## config.mk

```make
export PLATFORM = ihp-sg13g2
export DESIGN_NAME = hazard_ctrl
export DESIGN_NICKNAME = d
export VERILOG_FILES = /design/src/rtl/hazard_pkg.sv /design/src/rtl/hazard_stage_reg.sv /design/src/rtl/hazard_ctrl.sv
export SDC_FILE = /design/constraint.sdc
export NUM_CORES = 1
export LEC_CHECK = 0
export ABC_AREA = 1
export BUFFER_PORTS_ARGS = -buffer_cell sg13g2_buf_1
export CAP_MARGIN = 20
export CORE_AREA = 24 24 118 121
export DETAILED_ROUTE_END_ITERATION = 7
export DIE_AREA = 0 0 142 145
export SLEW_MARGIN = 20
export SYNTH_ARGS = -nofsm -noshare
export SYNTH_HDL_FRONTEND = slang
export SYNTH_SLANG_ARGS = --single-unit
```

## constraint.sdc

```tcl
create_clock -name clk -period 1.9 [get_ports clk]
set_input_delay 0.38 -clock clk [delete_from_list [all_inputs] [get_ports clk]]
set_output_delay 0.38 -clock clk [all_outputs]
set_load 0.02 [all_outputs]
```

## src/rtl/hazard_pkg.sv

```systemverilog
// hazard_pkg: shared record type, forwarding encodings and hazard helper functions
package hazard_pkg;
  localparam int REG_AW = 5;
  localparam int REG_TW = 2;
  localparam logic [1:0] FWD_GRF = 2'd0;
  localparam logic [1:0] FWD_W = 2'd1;
  localparam logic [1:0] FWD_M = 2'd2;
  localparam logic [1:0] FWD_E = 2'd3;
  localparam logic [REG_TW-1:0] TUSE_NONE = 2'd3;
  typedef struct packed {
    logic [REG_AW-1:0] a3;
    logic [REG_TW-1:0] tnew;
    logic [REG_AW-1:0] rs;
    logic [REG_AW-1:0] rt;
  } hz_rec_t;
  localparam int REC_W = $bits(hz_rec_t);
  function automatic logic [REG_TW-1:0] sat_dec(input logic [REG_TW-1:0] t);
    return (t == '0) ? '0 : t - 1'b1;
  endfunction
  function automatic logic hit(input hz_rec_t x, input logic [REG_AW-1:0] r);
    return (r != '0) && (x.a3 == r);
  endfunction
  function automatic logic ready(input hz_rec_t x, input logic [REG_AW-1:0] r);
    return hit(x, r) && (x.tnew == '0);
  endfunction
  function automatic logic late(input hz_rec_t x, input logic [REG_AW-1:0] r,
                                input logic [REG_TW-1:0] tuse);
    return hit(x, r) && (tuse < x.tnew);
  endfunction
  // A younger match that is not ready yet shadows older stages so stale data never wins
  function automatic logic [1:0] sel_d(input hz_rec_t e, input hz_rec_t m, input hz_rec_t w,
                                       input logic [REG_AW-1:0] r);
    return hit(e, r) ? (ready(e, r) ? FWD_E : FWD_GRF) :
           hit(m, r) ? (ready(m, r) ? FWD_M : FWD_GRF) :
           ready(w, r) ? FWD_W : FWD_GRF;
  endfunction
  function automatic logic [1:0] sel_e(input hz_rec_t m, input hz_rec_t w,
                                       input logic [REG_AW-1:0] r);
    return hit(m, r) ? (ready(m, r) ? FWD_M : FWD_GRF) :
           ready(w, r) ? FWD_W : FWD_GRF;
  endfunction
endpackage

```

## src/rtl/hazard_stage_reg.sv

```systemverilog
// hazard_stage_reg: one shadow-pipeline record with bubble insert and optional tnew countdown
module hazard_stage_reg
  import hazard_pkg::*;
#(
  parameter bit DEC = 1'b0
) (
  input  logic             clk,
  input  logic             reset,
  input  logic             load,
  input  logic [REC_W-1:0] d,
  output logic [REC_W-1:0] q
);
  hz_rec_t nxt;
  always_comb begin
    nxt = hz_rec_t'(d);
    nxt.tnew = DEC ? sat_dec(nxt.tnew) : nxt.tnew;
  end
  always_ff @(posedge clk or posedge reset)
    if (reset) q <= '0;
    else q <= load ? REC_W'(nxt) : '0;
endmodule

```

## src/rtl/hazard_ctrl.sv

```systemverilog
// hazard_ctrl: Tnew/Tuse stall detection and forwarding selects for the 5-stage pipeline
module hazard_ctrl
  import hazard_pkg::*;
#(
  parameter int AW = REG_AW,
  parameter int TW = REG_TW
) (
  input  logic          clk,
  input  logic          reset,
  input  logic [AW-1:0] d_rs,
  input  logic [AW-1:0] d_rt,
  input  logic [TW-1:0] d_tuse_rs,
  input  logic [TW-1:0] d_tuse_rt,
  input  logic [TW-1:0] d_tnew,
  input  logic [AW-1:0] d_a3,
  output logic          stall,
  output logic [1:0]    fwd_d_rs,
  output logic [1:0]    fwd_d_rt,
  output logic [1:0]    fwd_e_rs,
  output logic [1:0]    fwd_e_rt,
  output logic          fwd_m_rt
);
  hz_rec_t e_q, m_q, w_q;
  hazard_stage_reg #(.DEC(1'b0)) u_e (
    .clk(clk), .reset(reset), .load(!stall), .d({d_a3, d_tnew, d_rs, d_rt}), .q(e_q)
  );
  hazard_stage_reg #(.DEC(1'b1)) u_m (
    .clk(clk), .reset(reset), .load(1'b1), .d(e_q), .q(m_q)
  );
  hazard_stage_reg #(.DEC(1'b1)) u_w (
    .clk(clk), .reset(reset), .load(1'b1), .d(m_q), .q(w_q)
  );
  always_comb begin
    stall = late(e_q, d_rs, d_tuse_rs) || late(m_q, d_rs, d_tuse_rs) ||
            late(e_q, d_rt, d_tuse_rt) || late(m_q, d_rt, d_tuse_rt);
    fwd_d_rs = sel_d(e_q, m_q, w_q, d_rs);
    fwd_d_rt = sel_d(e_q, m_q, w_q, d_rt);
    fwd_e_rs = sel_e(m_q, w_q, e_q.rs);
    fwd_e_rt = sel_e(m_q, w_q, e_q.rt);
    fwd_m_rt = ready(w_q, m_q.rt);
  end
endmodule

```

Word level (Yosys, flattened, before mapping)

Index checks and enable logic that the tools add are counted.

Word-level logic and storage cells: 76
Flip-flop bits (word level): 51
Input port bits: 23

$lt $le $gt $ge: 4
Equality and inequality tests: 11
Add/subtract/negate cells: 2
Reductions and logical operators: 37
Mux-type cells: 19

Operators with widths:

| operator              | count |
|---|---|
| $eq A5 B5 Y1          | 11 |
| $mux W2               | 14 |
| $logic_and A1 B1 Y1   | 26 |
| $reduce_bool A5 Y1    | 5 |
| $mux W17              | 1 |
| $lt A2 B2 Y1          | 4 |
| $logic_not A2 Y1      | 3 |
| $mux W1               | 4 |
| $sub A2 B1 Y2 const B | 2 |
| $logic_or A1 B1 Y1    | 3 |

Depth between registers and ports, before layout

Gate-level depths: netlist of the first run.

Depth in word-level cells: 7
Depth in mapped cells: 7
Mapped depth without buffers: 7

Cells and area by module

From an unflattened synthesis of the first run, not the netlist that was laid out.

Cells, all modules: 342
Area total of the unflattened synthesis: 5276.1 um^2

By module, submodules not included:

| module                     | cells an instance | area each (um^2) | times used | seq. area each (um^2) |
|---|---|---|---|---|
| hazard_stage_reg (u_m ...) | 53                | 1159.4           | 2          | 832.8 |
| hazard_ctrl                | 182               | 1758.0           | 1          | 0.0 |
| hazard_stage_reg (u_e)     | 54                | 1199.3           | 1          | 832.8 |

Worst setup path before layout of the first run

No wires, ideal clock.

Path kind: input to output
Start point: input port d_rs[3]
End point: output port stall
Path slack: 518 ps
Arrival: 1002 ps
Stages: 5
Required time: 1520 ps
Cells stage by stage: xor2_1 -> nor3_1 -> nand4_1 -> nand2_2 -> or2_2

Cells in the longest elaborated chain, start to end: 6

Ends and longest elaborated chain:

| element                                                   | line              | text |
|---|---|---|
| start, declared                                           | hazard_ctrl.sv:10 | `input logic [AW-1:0] d_rs,` |
| $eq A5 B5 Y1 / $reduce_bool A5 Y1 (equally long branches) | hazard_pkg.sv:21  | `return (r != '0) && (x.a3 == r);` |
| $logic_and A1 B1 Y1                                       | hazard_pkg.sv:21  |  |
| $logic_and A1 B1 Y1                                       | hazard_pkg.sv:28  | `return hit(x, r) && (tuse < x.tnew);` |
| $logic_or A1 B1 Y1 * (2 in series)                        | hazard_ctrl.sv:34 | `stall = late(e_q, d_rs, d_tuse_rs) \|\| late(m_q, d_rs, d_tuse_rs) \|\|` |
| $logic_or A1 B1 Y1 *                                      | hazard_ctrl.sv:35 | `late(e_q, d_rt, d_tuse_rt) \|\| late(m_q, d_rt, d_tuse_rt);` |
| end, declared                                             | hazard_ctrl.sv:16 | `output logic stall,` |

Every way passes the cells marked *; elsewhere a longest branch is shown, timed or not.

Worst setup path after layout of the first run

Same ends and word-level chain as after synthesis.

==> results of run 1 <==
==> logic make-up after synthesis <==
family,synth area share (%)
buffers and inverters,6.68
and+or+nand+nor,26.8
xor gates and xnor gates,16.3
AOI/OAI and AO/OA,4.26
DFF,46.0
==> worst max-delay path: stages <==
cell and delay, ns:
buf_1 0.12, xor2_1 0.13, nor3_1 0.21, nand4_1 0.17, nand2_2 0.11, or2_2 0.10, buf_1 0.12
==> routing by layer <==
metal	vias up	global-route usage, %	part of all wire (%)	routed length (µm)
Metal3	19	8.51	43	3070
Metal5	-	0	0.18	13
Metal2	716	12.5	55	3950
Metal1	922	-	-	-
Metal4	2	0	1.9	136
==> area by class of cell <==
class	count	area (µm²)
clock inverter	4	21.8
multi-input combinational	167	1810
clock buffer	9	131
timing repair buffer	42	312
inverter	37	201
fill	543	4600
sequential	36	1760
==> state kept, by name (all words and copies together) (netlist names) <==
signal / count
u_e.q: 17
u_m.q: 12
u_w.q: 7
==> where the power goes <==
group	switching, mW	internal (mW)
sequential	0.0428	1.06
clock	0.176	0.180
combinational	0.0993	0.0884
total	0.318	1.33
==> placed cells by master (no fill, tap or decap) <==
master / synthesis / routed
buf_4: 0 / 10
and2_1: 4 / 4
nor3_2: 12 / 12
xnor2_1: 24 / 24
dfrbpq_1: 36 / 36
or2_1: 1 / 1
nand3_1: 10 / 10
or2_2: 1 / 1
nand2_1: 23 / 23
nor2_1: 13 / 13
o21ai_1: 3 / 3
nor2b_1: 4 / 4
a21oi_1: 9 / 9
nand4_1: 12 / 12
nor3_1: 17 / 17
inv_1: 37 / 41
buf_1: 1 / 41
nand2b_1: 6 / 6
xor2_1: 19 / 19
a22oi_1: 5 / 5
nand2_2: 2 / 2
nor4_1: 1 / 1
nand3b_1: 1 / 1
==> metrics by stage <==
stage               hold WS [ns]  cell area (µm²)
floorplan                  0.210             3830
global placement           0.226             4090
detailed placement         0.228             4090
CTS                        0.244             4240
global route               0.255             4240
finish                     0.240             4240
==> worst paths after layout <==
path                        endpoint      start  cells past startpoint
max reg2reg                u_e.q[16]  u_e.q[14]                      8
max                            stall    d_rs[3]                      7
max in group asynchronous   u_m.q[1]      reset                      4
min reg2reg                u_m.q[12]  u_e.q[12]                      0
min                        u_m.q[12]  u_e.q[12]                      0
min in group asynchronous  u_m.q[12]      reset                      2
==> results.json, run 1 <==
{
  "ys.flop_type": "dfrbpq_1",
  "grt.total_usage_pct": 5.17,
  "final_core_util_pct": 48.0,
  "rsz0062_at_grt": "false",
  "fp.coreArea_um2": 8850,
  "peakVddDrop_mv": 4.05,
  "dr.pass1.iters": 4,
  "clkTransAtPathRegs_ns": 0.04,
  "synth_cell_type_count": 23,
  "overflow": 0,
  "area_growth_pct": 10.7,
  "grt_pass1_vias": 1722,
  "arrival_ns": 1.34,
  "finClkSkew_ns": 0.00529,
  "cts.repair.resized": 0,
  "taps": 0,
  "finalMaxSlewViolations": 0,
  "fmax_ghz": 0.582,
  "hold_class": "reg2reg",
  "holdBufCountCts": 0,
  "fin_crit_ns": 1.72,
  "diodes": 0,
  "p_leak_nw": 301,
  "tightest_slew_ns": 0.227,
  "min_period_over_period_pct": 90.4,
  "clkLatencyLatePin_ns": 0.22,
  "cp_max_fo": 5,
  "status": "completed",
  "cts_sinks": 36,
  "num_io_pins": 33,
  "synth_area_um2": 3830,
  "cts_buffer_depth": 2,
  "antenna_found_initial": 0,
  "p_per_area_nw_per_um2": 388,
  "h-tree-depth": 3,
  "crit_path_end_kind": "output pin",
  "synth_common_cells": "37 x inv_1, 36 x dfrbpq_1, 24 x xnor2_1",
  "drv_fanout": 0,
  "ys_seq_area_share_pct": 46.0,
  "cts_root_buf": "buf_4",
  "postCtsSetupBuffers": 0,
  "required_ns": 1.52,
  "grt_pass1_wl_mm": 11.4,
  "die_w_um": 142,
  "cp-start-kind": "input pin",
  "grt_max_degree": 9,
  "power_mw": 1.65,
  "globalplace.congestion": 0.505,
  "yosysTopAreaCell": "dfrbpq_1",
  "fin_nets": 316,
  "post-place-ws_ns": 0.180,
  "dieHeight_um": 145,
  "drtAntennaViolNets": 0,
  "netlist_top_cells_area": "dfrbpq_1 46%, xnor2_1 9.1%, xor2_1 7.2%, inv_1 5.3%, nor3_2 5.1%",
  "yosys_warnings": 1,
  "drive_gt1_share_pct": 8.47,
  "setup_viol": 0,
  "synth.most_common_cell": "inv_1",
  "slew_headroom_pct": 91.0,
  "cts_made_buffers": 9,
  "cts_tree": "built",
  "setup_ws_ns": 0.183,
  "avgSynthCellArea_um2": 15.8,
  "syn_inst": 243,
  "wire_per_inst_um": 24.3,
  "dp_cells": 282,
  "io_buffers": 32,
  "dieArea_um2": 20600,
  "rows": 25,
  "max_cap_viol_count": 0,
  "fin_tns_setup_ns": 0,
  "syn_nets": 266,
  "initial_utilization_pct": 43.3,
  "vias": 1659,
  "r2r_slack_ns": 0.62,
  "final_cells": 295,
  "place_hpwl_mm": 5.85,
  "remaining_drc_errors": 0,
  "drt_first_iter_violations": 113,
  "yosysTopAreaCellShare_pct": 46.0,
  "wl_mm": 7.17,
  "routed_via_density": 5.62,
  "finalHoldViolCount": 0,
  "synth_seq_cells": 36,
  "criticalPathCategory": "in2out"
}
Note: power is estimated with default switching activity, not from simulation.
==> run 2: changes to the inputs <==
Settings changed: ABC_AREA 1 to unset, CORE_AREA 24 24 118 121 to 24 24 114 117, DIE_AREA 0 0 142 145 to 0 0 138 141, PLACE_DENSITY set to 0.66.
==> run 2 against run 1 <==
Cell count decreased by 18%. Utilization up 2.4 points. Flip-flop and latch count unchanged. Critical path depth is 1 lower. Sequential power barely moved. Via count down 13%. Clock power is essentially flat. Wire length fell by 6.1%. Clock-buffer cell count unchanged. Maximum frequency down 1.5%. First-iteration DRC count shrank 25%. Register-to-register slack lost 0.09 ns. Critical endpoint is now fwd_d_rs[0].
==> results.json, run 2 <==
{
  "cts.repair.resized": 0,
  "synth_common_cells": "36 x dfrbpq_1, 29 x xor2_1, 25 x xnor2_1",
  "remaining_drc_errors": 0,
  "reg2reg_depth": 7,
  "slowest_stage": "dfrbpq_1",
  "reg.largest.list": "u_e.q (17), u_m.q (12), u_w.q (7)",
  "initial_utilization_pct": 45.4,
  "slew_headroom_pct": 89.0,
  "cts_made_buffers": 9,
  "h-tree-depth": 3,
  "rsz0062_at_grt": "false",
  "grt_pass1_vias": 1532,
  "hold_class": "reg2reg",
  "diodes": 0,
  "antenna_found_initial": 0,
  "arrival_ns": 1.36,
  "routed_via_density": 5.96,
  "required_ns": 1.52,
  "final_common_cell": "buf_1",
  "finalMaxSlewViolations": 0,
  "fin_tns_setup_ns": 0,
  "netlist_top_cells_area": "dfrbpq_1 50%, xor2_1 12%, xnor2_1 10%, and2_1 5.1%, nor4_1 3.1%",
  "hold_depth": 0,
  "cp_max_fo": 6,
  "synth_area_um2": 3540,
  "area_growth_pct": 11.0,
  "power_mw": 1.63,
  "syn_inst": 194,
  "taps": 0,
  "yosysTopAreaCellShare_pct": 49.8,
  "yosysTopAreaCell": "dfrbpq_1",
  "vias": 1442,
  "yosys_warnings": 1,
  "layout_common_cells": "40 x buf_1, 36 x dfrbpq_1, 29 x xor2_1",
  "n_fill_cell": 454,
  "setup_viol": 0,
  "finalHoldViolCount": 0,
  "cts_buffer_depth": 2,
  "ys.flop_type": "dfrbpq_1",
  "syn_nets": 217,
  "status": "completed",
  "crit_chain": "xnor2_1 > nand4_1 > nor4_1 > nand3_1 > a21oi_1 > buf_1",
  "multi_input_area_um2": 1690,
  "clkTransAtPathRegs_ns": 0.04,
  "rows": 23,
  "grt_max_degree": 9,
  "cts_root_buf": "buf_4",
  "ys_seq_area_share_pct": 49.8,
  "place_hpwl_mm": 5.28,
  "fp.coreArea_um2": 7800,
  "wl_mm": 6.73,
  "globalplace.congestion": 0.483,
  "die_w_um": 138,
  "dr.pass1.iters": 4,
  "min_period_over_period_pct": 91.7,
  "dieHeight_um": 141,
  "postCtsSetupBuffers": 0,
  "synth.most_common_cell": "dfrbpq_1",
  "crit_path_end_kind": "output pin",
  "io_buffers": 32,
  "synth_seq_cells": 36,
  "p_leak_nw": 258,
  "top_register": "u_e.q",
  "overflow": 0,
  "max_cap_viol_count": 0,
  "cts_tree": "built",
  "cp-start-kind": "flip-flop",
  "seq_area_um2": 1760,
  "fin_nets": 263,
  "holdBufCountCts": 0,
  "wire_per_inst_um": 27.8,
  "fmax_ghz": 0.574,
  "clkLatencyLatePin_ns": 0.23,
  "grt.total_usage_pct": 5.03,
  "drive_gt1_share_pct": 4.96,
  "avgSynthCellArea_um2": 18.2,
  "final_core_util_pct": 50.4,
  "tightest_slew_ns": 0.276,
  "num_io_pins": 33,
  "peakVddDrop_mv": 3.29,
  "synth_cell_type_count": 21,
  "slowest_delay_ns": 0.31,
  "p_per_area_nw_per_um2": 416,
  "drtAntennaViolNets": 0,
  "drv_fanout": 0,
  "criticalPathCategory": "reg2out",
  "dieArea_um2": 19500,
  "finClkSkew_ns": 0.00413,
  "largest_reg_flops": 17,
  "drt_first_iter_violations": 85,
  "fin_crit_ns": 1.74,
  "grt_pass1_wl_mm": 10.4,
  "cts_sinks": 36
}
run 2: through the flow:
stage	setup slack (ns)	hold slack (ns)	instance area, µm²	instances
2_1_floorplan	0.354	0.220	3540	194
3_3_place_gp	0.163	0.242	3780	229
3_5_place_dp	0.131	0.241	3780	229
4_1_cts	0.107	0.250	3930	242
5_1_grt	0.0107	0.259	3930	242
6_report	0.157	0.247	3930	242
run 2: final cells by class:
type	count	share of cell area (%)
sequential	36	44.9
multi-input combinational	146	42.9
timing repair buffer	40	7.39
clock buffer	9	3.32
inverter	7	0.970
clock inverter	4	0.554
run 2: final timing paths:
kind                       startpoint     endpoint  slack (ns)
max in group asynchronous       reset     u_m.q[0]        1.02
setup reg to reg            u_m.q[14]     u_e.q[1]        0.53
setup / recovery            u_w.q[14]  fwd_d_rs[0]        0.16
min in group asynchronous       reset    u_e.q[12]        0.37
hold / removal              u_e.q[13]    u_m.q[13]        0.25
hold reg to reg             u_e.q[13]    u_m.q[13]        0.25
run 2: logic make-up (layout without fill, tap and decap cells):
kind of cell              count (synthesis)  count (layout)  synth area share (%)
DFF                                      36              36                  49.8
and+or+nand+nor                          79              79                  21.9
xor gates and xnor gates                 54              54                  22.1
AOI/OAI and AO/OA                        13              13                  3.53
buffers and inverters                    12              60                  2.56
run 2: routing by layer:
metal | GRT usage (%) | up-vias | routed length [µm]
Metal4 | 0 | 0 | 87
Metal2 | 13.1 | 642 | 3790
Metal1 | - | 784 | -
Metal3 | 7.72 | 16 | 2860
Metal5 | 0 | - | 0
run 2: where the power goes:
group          internal (mW)  switching (mW)
Combinational         0.0843          0.0878
Clock                  0.179           0.173
Sequential              1.06          0.0467
Total                   1.33           0.307
run 2: worst max-delay path, delay by kind of cell, from the launching register on:
| family | cells | cell delay, ns |
|---|---|---|
| AND/OR/NAND/NOR | 3 | 0.46 |
| flip-flops | 1 | 0.31 |
| XOR/XNOR | 1 | 0.14 |
| buffers and inverters | 1 | 0.13 |
| AO/OA/AOI/OAI | 1 | 0.09 |
==> run 3: changes to the inputs <==
Clock period 1.9 ns to 2.2 ns, I/O delays scaled along.
==> run 3 against run 2 <==
Cell count unchanged. Via count up 0.42%. Wire length down 0.97%. Critical endpoint is now stall. Highest routed layer unchanged.
==> results.json, run 3 (synthesis results as in run 2) <==
{
  "route.metal3.wl_mm": 2.80,
  "cts_made_buffers": 9,
  "cts_root_buf": "buf_4",
  "required_ns": 1.76,
  "layout_common_cells": "40 x buf_1, 36 x dfrbpq_1, 29 x xor2_1",
  "r2r-end": "u_e.q[10]",
  "fin_crit_ns": 1.85,
  "rows": 23,
  "cts_tree": "built",
  "drtAntennaViolNets": 0,
  "hold_class": "reg2reg",
  "fin_nets": 263,
  "p_int_mw": 1.14,
  "switching_share_pct": 18.8,
  "io_buffers": 32,
  "grt_util_metal4_pct": 0,
  "crit_path_end_kind": "output pin",
  "reg.largest.list": "u_e.q (17), u_m.q (12), u_w.q (7)",
  "grt_pass1_wl_mm": 10.5,
  "antenna_found_initial": 0,
  "cp_max_fo": 5,
  "area_growth_pct": 11.0,
  "wire_per_inst_um": 27.6,
  "fmax_ghz": 0.541,
  "die_w_um": 138,
  "min_period_over_period_pct": 84.0,
  "tightest_slew_ns": 0.243,
  "remaining_drc_errors": 0,
  "fin_tns_setup_ns": 0,
  "clock_power_share_pct": 21.6,
  "final_core_util_pct": 50.4,
  "h-tree-depth": 3,
  "slew_headroom_pct": 90.3,
  "finClkSkew_ns": 0.00791,
  "drt_first_iter_violations": 61,
  "diodes": 0,
  "p_leak_nw": 258,
  "num_io_pins": 33,
  "cts_sinks": 36,
  "dieHeight_um": 141,
  "wl_metal2_mm": 3.71,
  "r2r_slack_ns": 0.73,
  "top_register": "u_e.q",
  "worstHoldStart": "u_e.q[13]",
  "clkLatencyLatePin_ns": 0.23,
  "min_to": "u_m.q[13]",
  "p_comb_share_pct": 10.5,
  "finalHoldViolCount": 0,
  "grt.total_usage_pct": 4.98,
  "vias": 1448,
  "fp.coreArea_um2": 7800,
  "grt_pass1_vias": 1566,
  "peakVddDrop_mv": 2.80,
  "grt_max_degree": 9,
  "r2r-start": "u_m.q[14]",
  "cp-start-kind": "input pin",
  "wl_mm": 6.67,
  "routed_via_density": 5.98,
  "cts.repair.resized": 0,
  "clkTransAtPathRegs_ns": 0.04,
  "drive_gt1_share_pct": 4.96,
  "power_frac_seq_pct": 67.9,
  "hold_depth": 0,
  "holdBufCountCts": 0,
  "overflow": 0,
  "criticalPathCategory": "in2out",
  "setup_viol": 0,
  "postCtsSetupBuffers": 0,
  "n_fill_cell": 467,
  "wl_metal4_um": 160,
  "dieArea_um2": 19500,
  "cts_buffer_depth": 2,
  "p_per_area_nw_per_um2": 359,
  "globalplace.congestion": 0.484,
  "use_metal2_pct": 13.0,
  "drv_fanout": 0,
  "grt-busiest-layer": "Metal2",
  "taps": 0,
  "reg2reg_depth": 8,
  "arrival_ns": 1.41,
  "initial_utilization_pct": 45.4,
  "dr.pass1.iters": 4,
  "switchingPower_uw": 266,
  "finalMaxSlewViolations": 0,
  "status": "completed",
  "final_common_cell": "buf_1",
  "grt_util_metal3_pct": 7.63,
  "largest_reg_flops": 17,
  "rsz0062_at_grt": "false",
  "place_hpwl_mm": 5.26,
  "max_cap_viol_count": 0
}
## run 3: cell counts in the layout (fill, tap and decap cells not counted)
No cell type changed its count.
## run 3: metal layers
metal / share of wire (%) / vias to the layer above
Metal1: - / 785
Metal2: 56 / 642
Metal3: 42 / 21
Metal4: 2.4 / 0
Metal5: 0 / -
## run 3: stage by stage
| step | hold WS, ns | std cells | area [µm²] | power, mW | setup slack (ns) |
|---|---|---|---|---|---|
| final | 0.240 | 242 | 3930 | 1.41 | 0.352 |
| after detailed placement | 0.236 | 229 | 3780 | 1.11 | 0.352 |
| after global routing | 0.252 | 242 | 3930 | 1.47 | 0.257 |
| after CTS | 0.240 | 242 | 3930 | 1.42 | 0.353 |
| after global placement | 0.240 | 229 | 3780 | 1.11 | 0.339 |
| after floorplan | 0.220 | 194 | 3540 | 1.06 | 0.534 |
## run 3: critical path, cell delays in order
cell     delay (ns)
buf_1          0.12
nor4_2         0.25
a22oi_1        0.10
and4_1         0.12
nor4_2         0.16
inv_1          0.09
buf_1          0.13
## run 3: area by class of cell
| class | count | area [µm²] | area share [%] |
|---|---|---|---|
| clock buffers | 9 | 131 | 3.32 |
| clock inverters | 4 | 21.8 | 0.554 |
| inverters | 7 | 38.1 | 0.970 |
| multi-input cells | 146 | 1690 | 42.9 |
| flip-flops and latches | 36 | 1760 | 44.9 |
| repair buffers | 40 | 290 | 7.39 |
## run 3: how the worst max path moves through the flow
stage             from           to  slack [ns]  depth (start not counted)
5_1_grt        d_rs[2]        stall        0.26                          7
2_1_floorplan  d_rs[2]        stall        0.53                          5
3_3_place_gp   d_rt[1]        stall        0.34                          7
6_report       d_rs[2]        stall        0.35                          7
4_1_cts        d_rs[0]  fwd_d_rs[0]        0.35                          7
3_5_place_dp   d_rs[0]    u_e.q[15]        0.35                          9
## run 3: power by group through the flow
| stage | Combinational (mW) | Clock [mW] | Sequential [mW] |
|---|---|---|---|
| after CTS | 0.150 | 0.311 | 0.957 |
| after floorplan | 0.114 | 0 | 0.946 |
| after global routing | 0.167 | 0.345 | 0.962 |
| final | 0.148 | 0.305 | 0.958 |
| after detailed placement | 0.149 | 0 | 0.966 |
| after global placement | 0.147 | 0 | 0.966 |
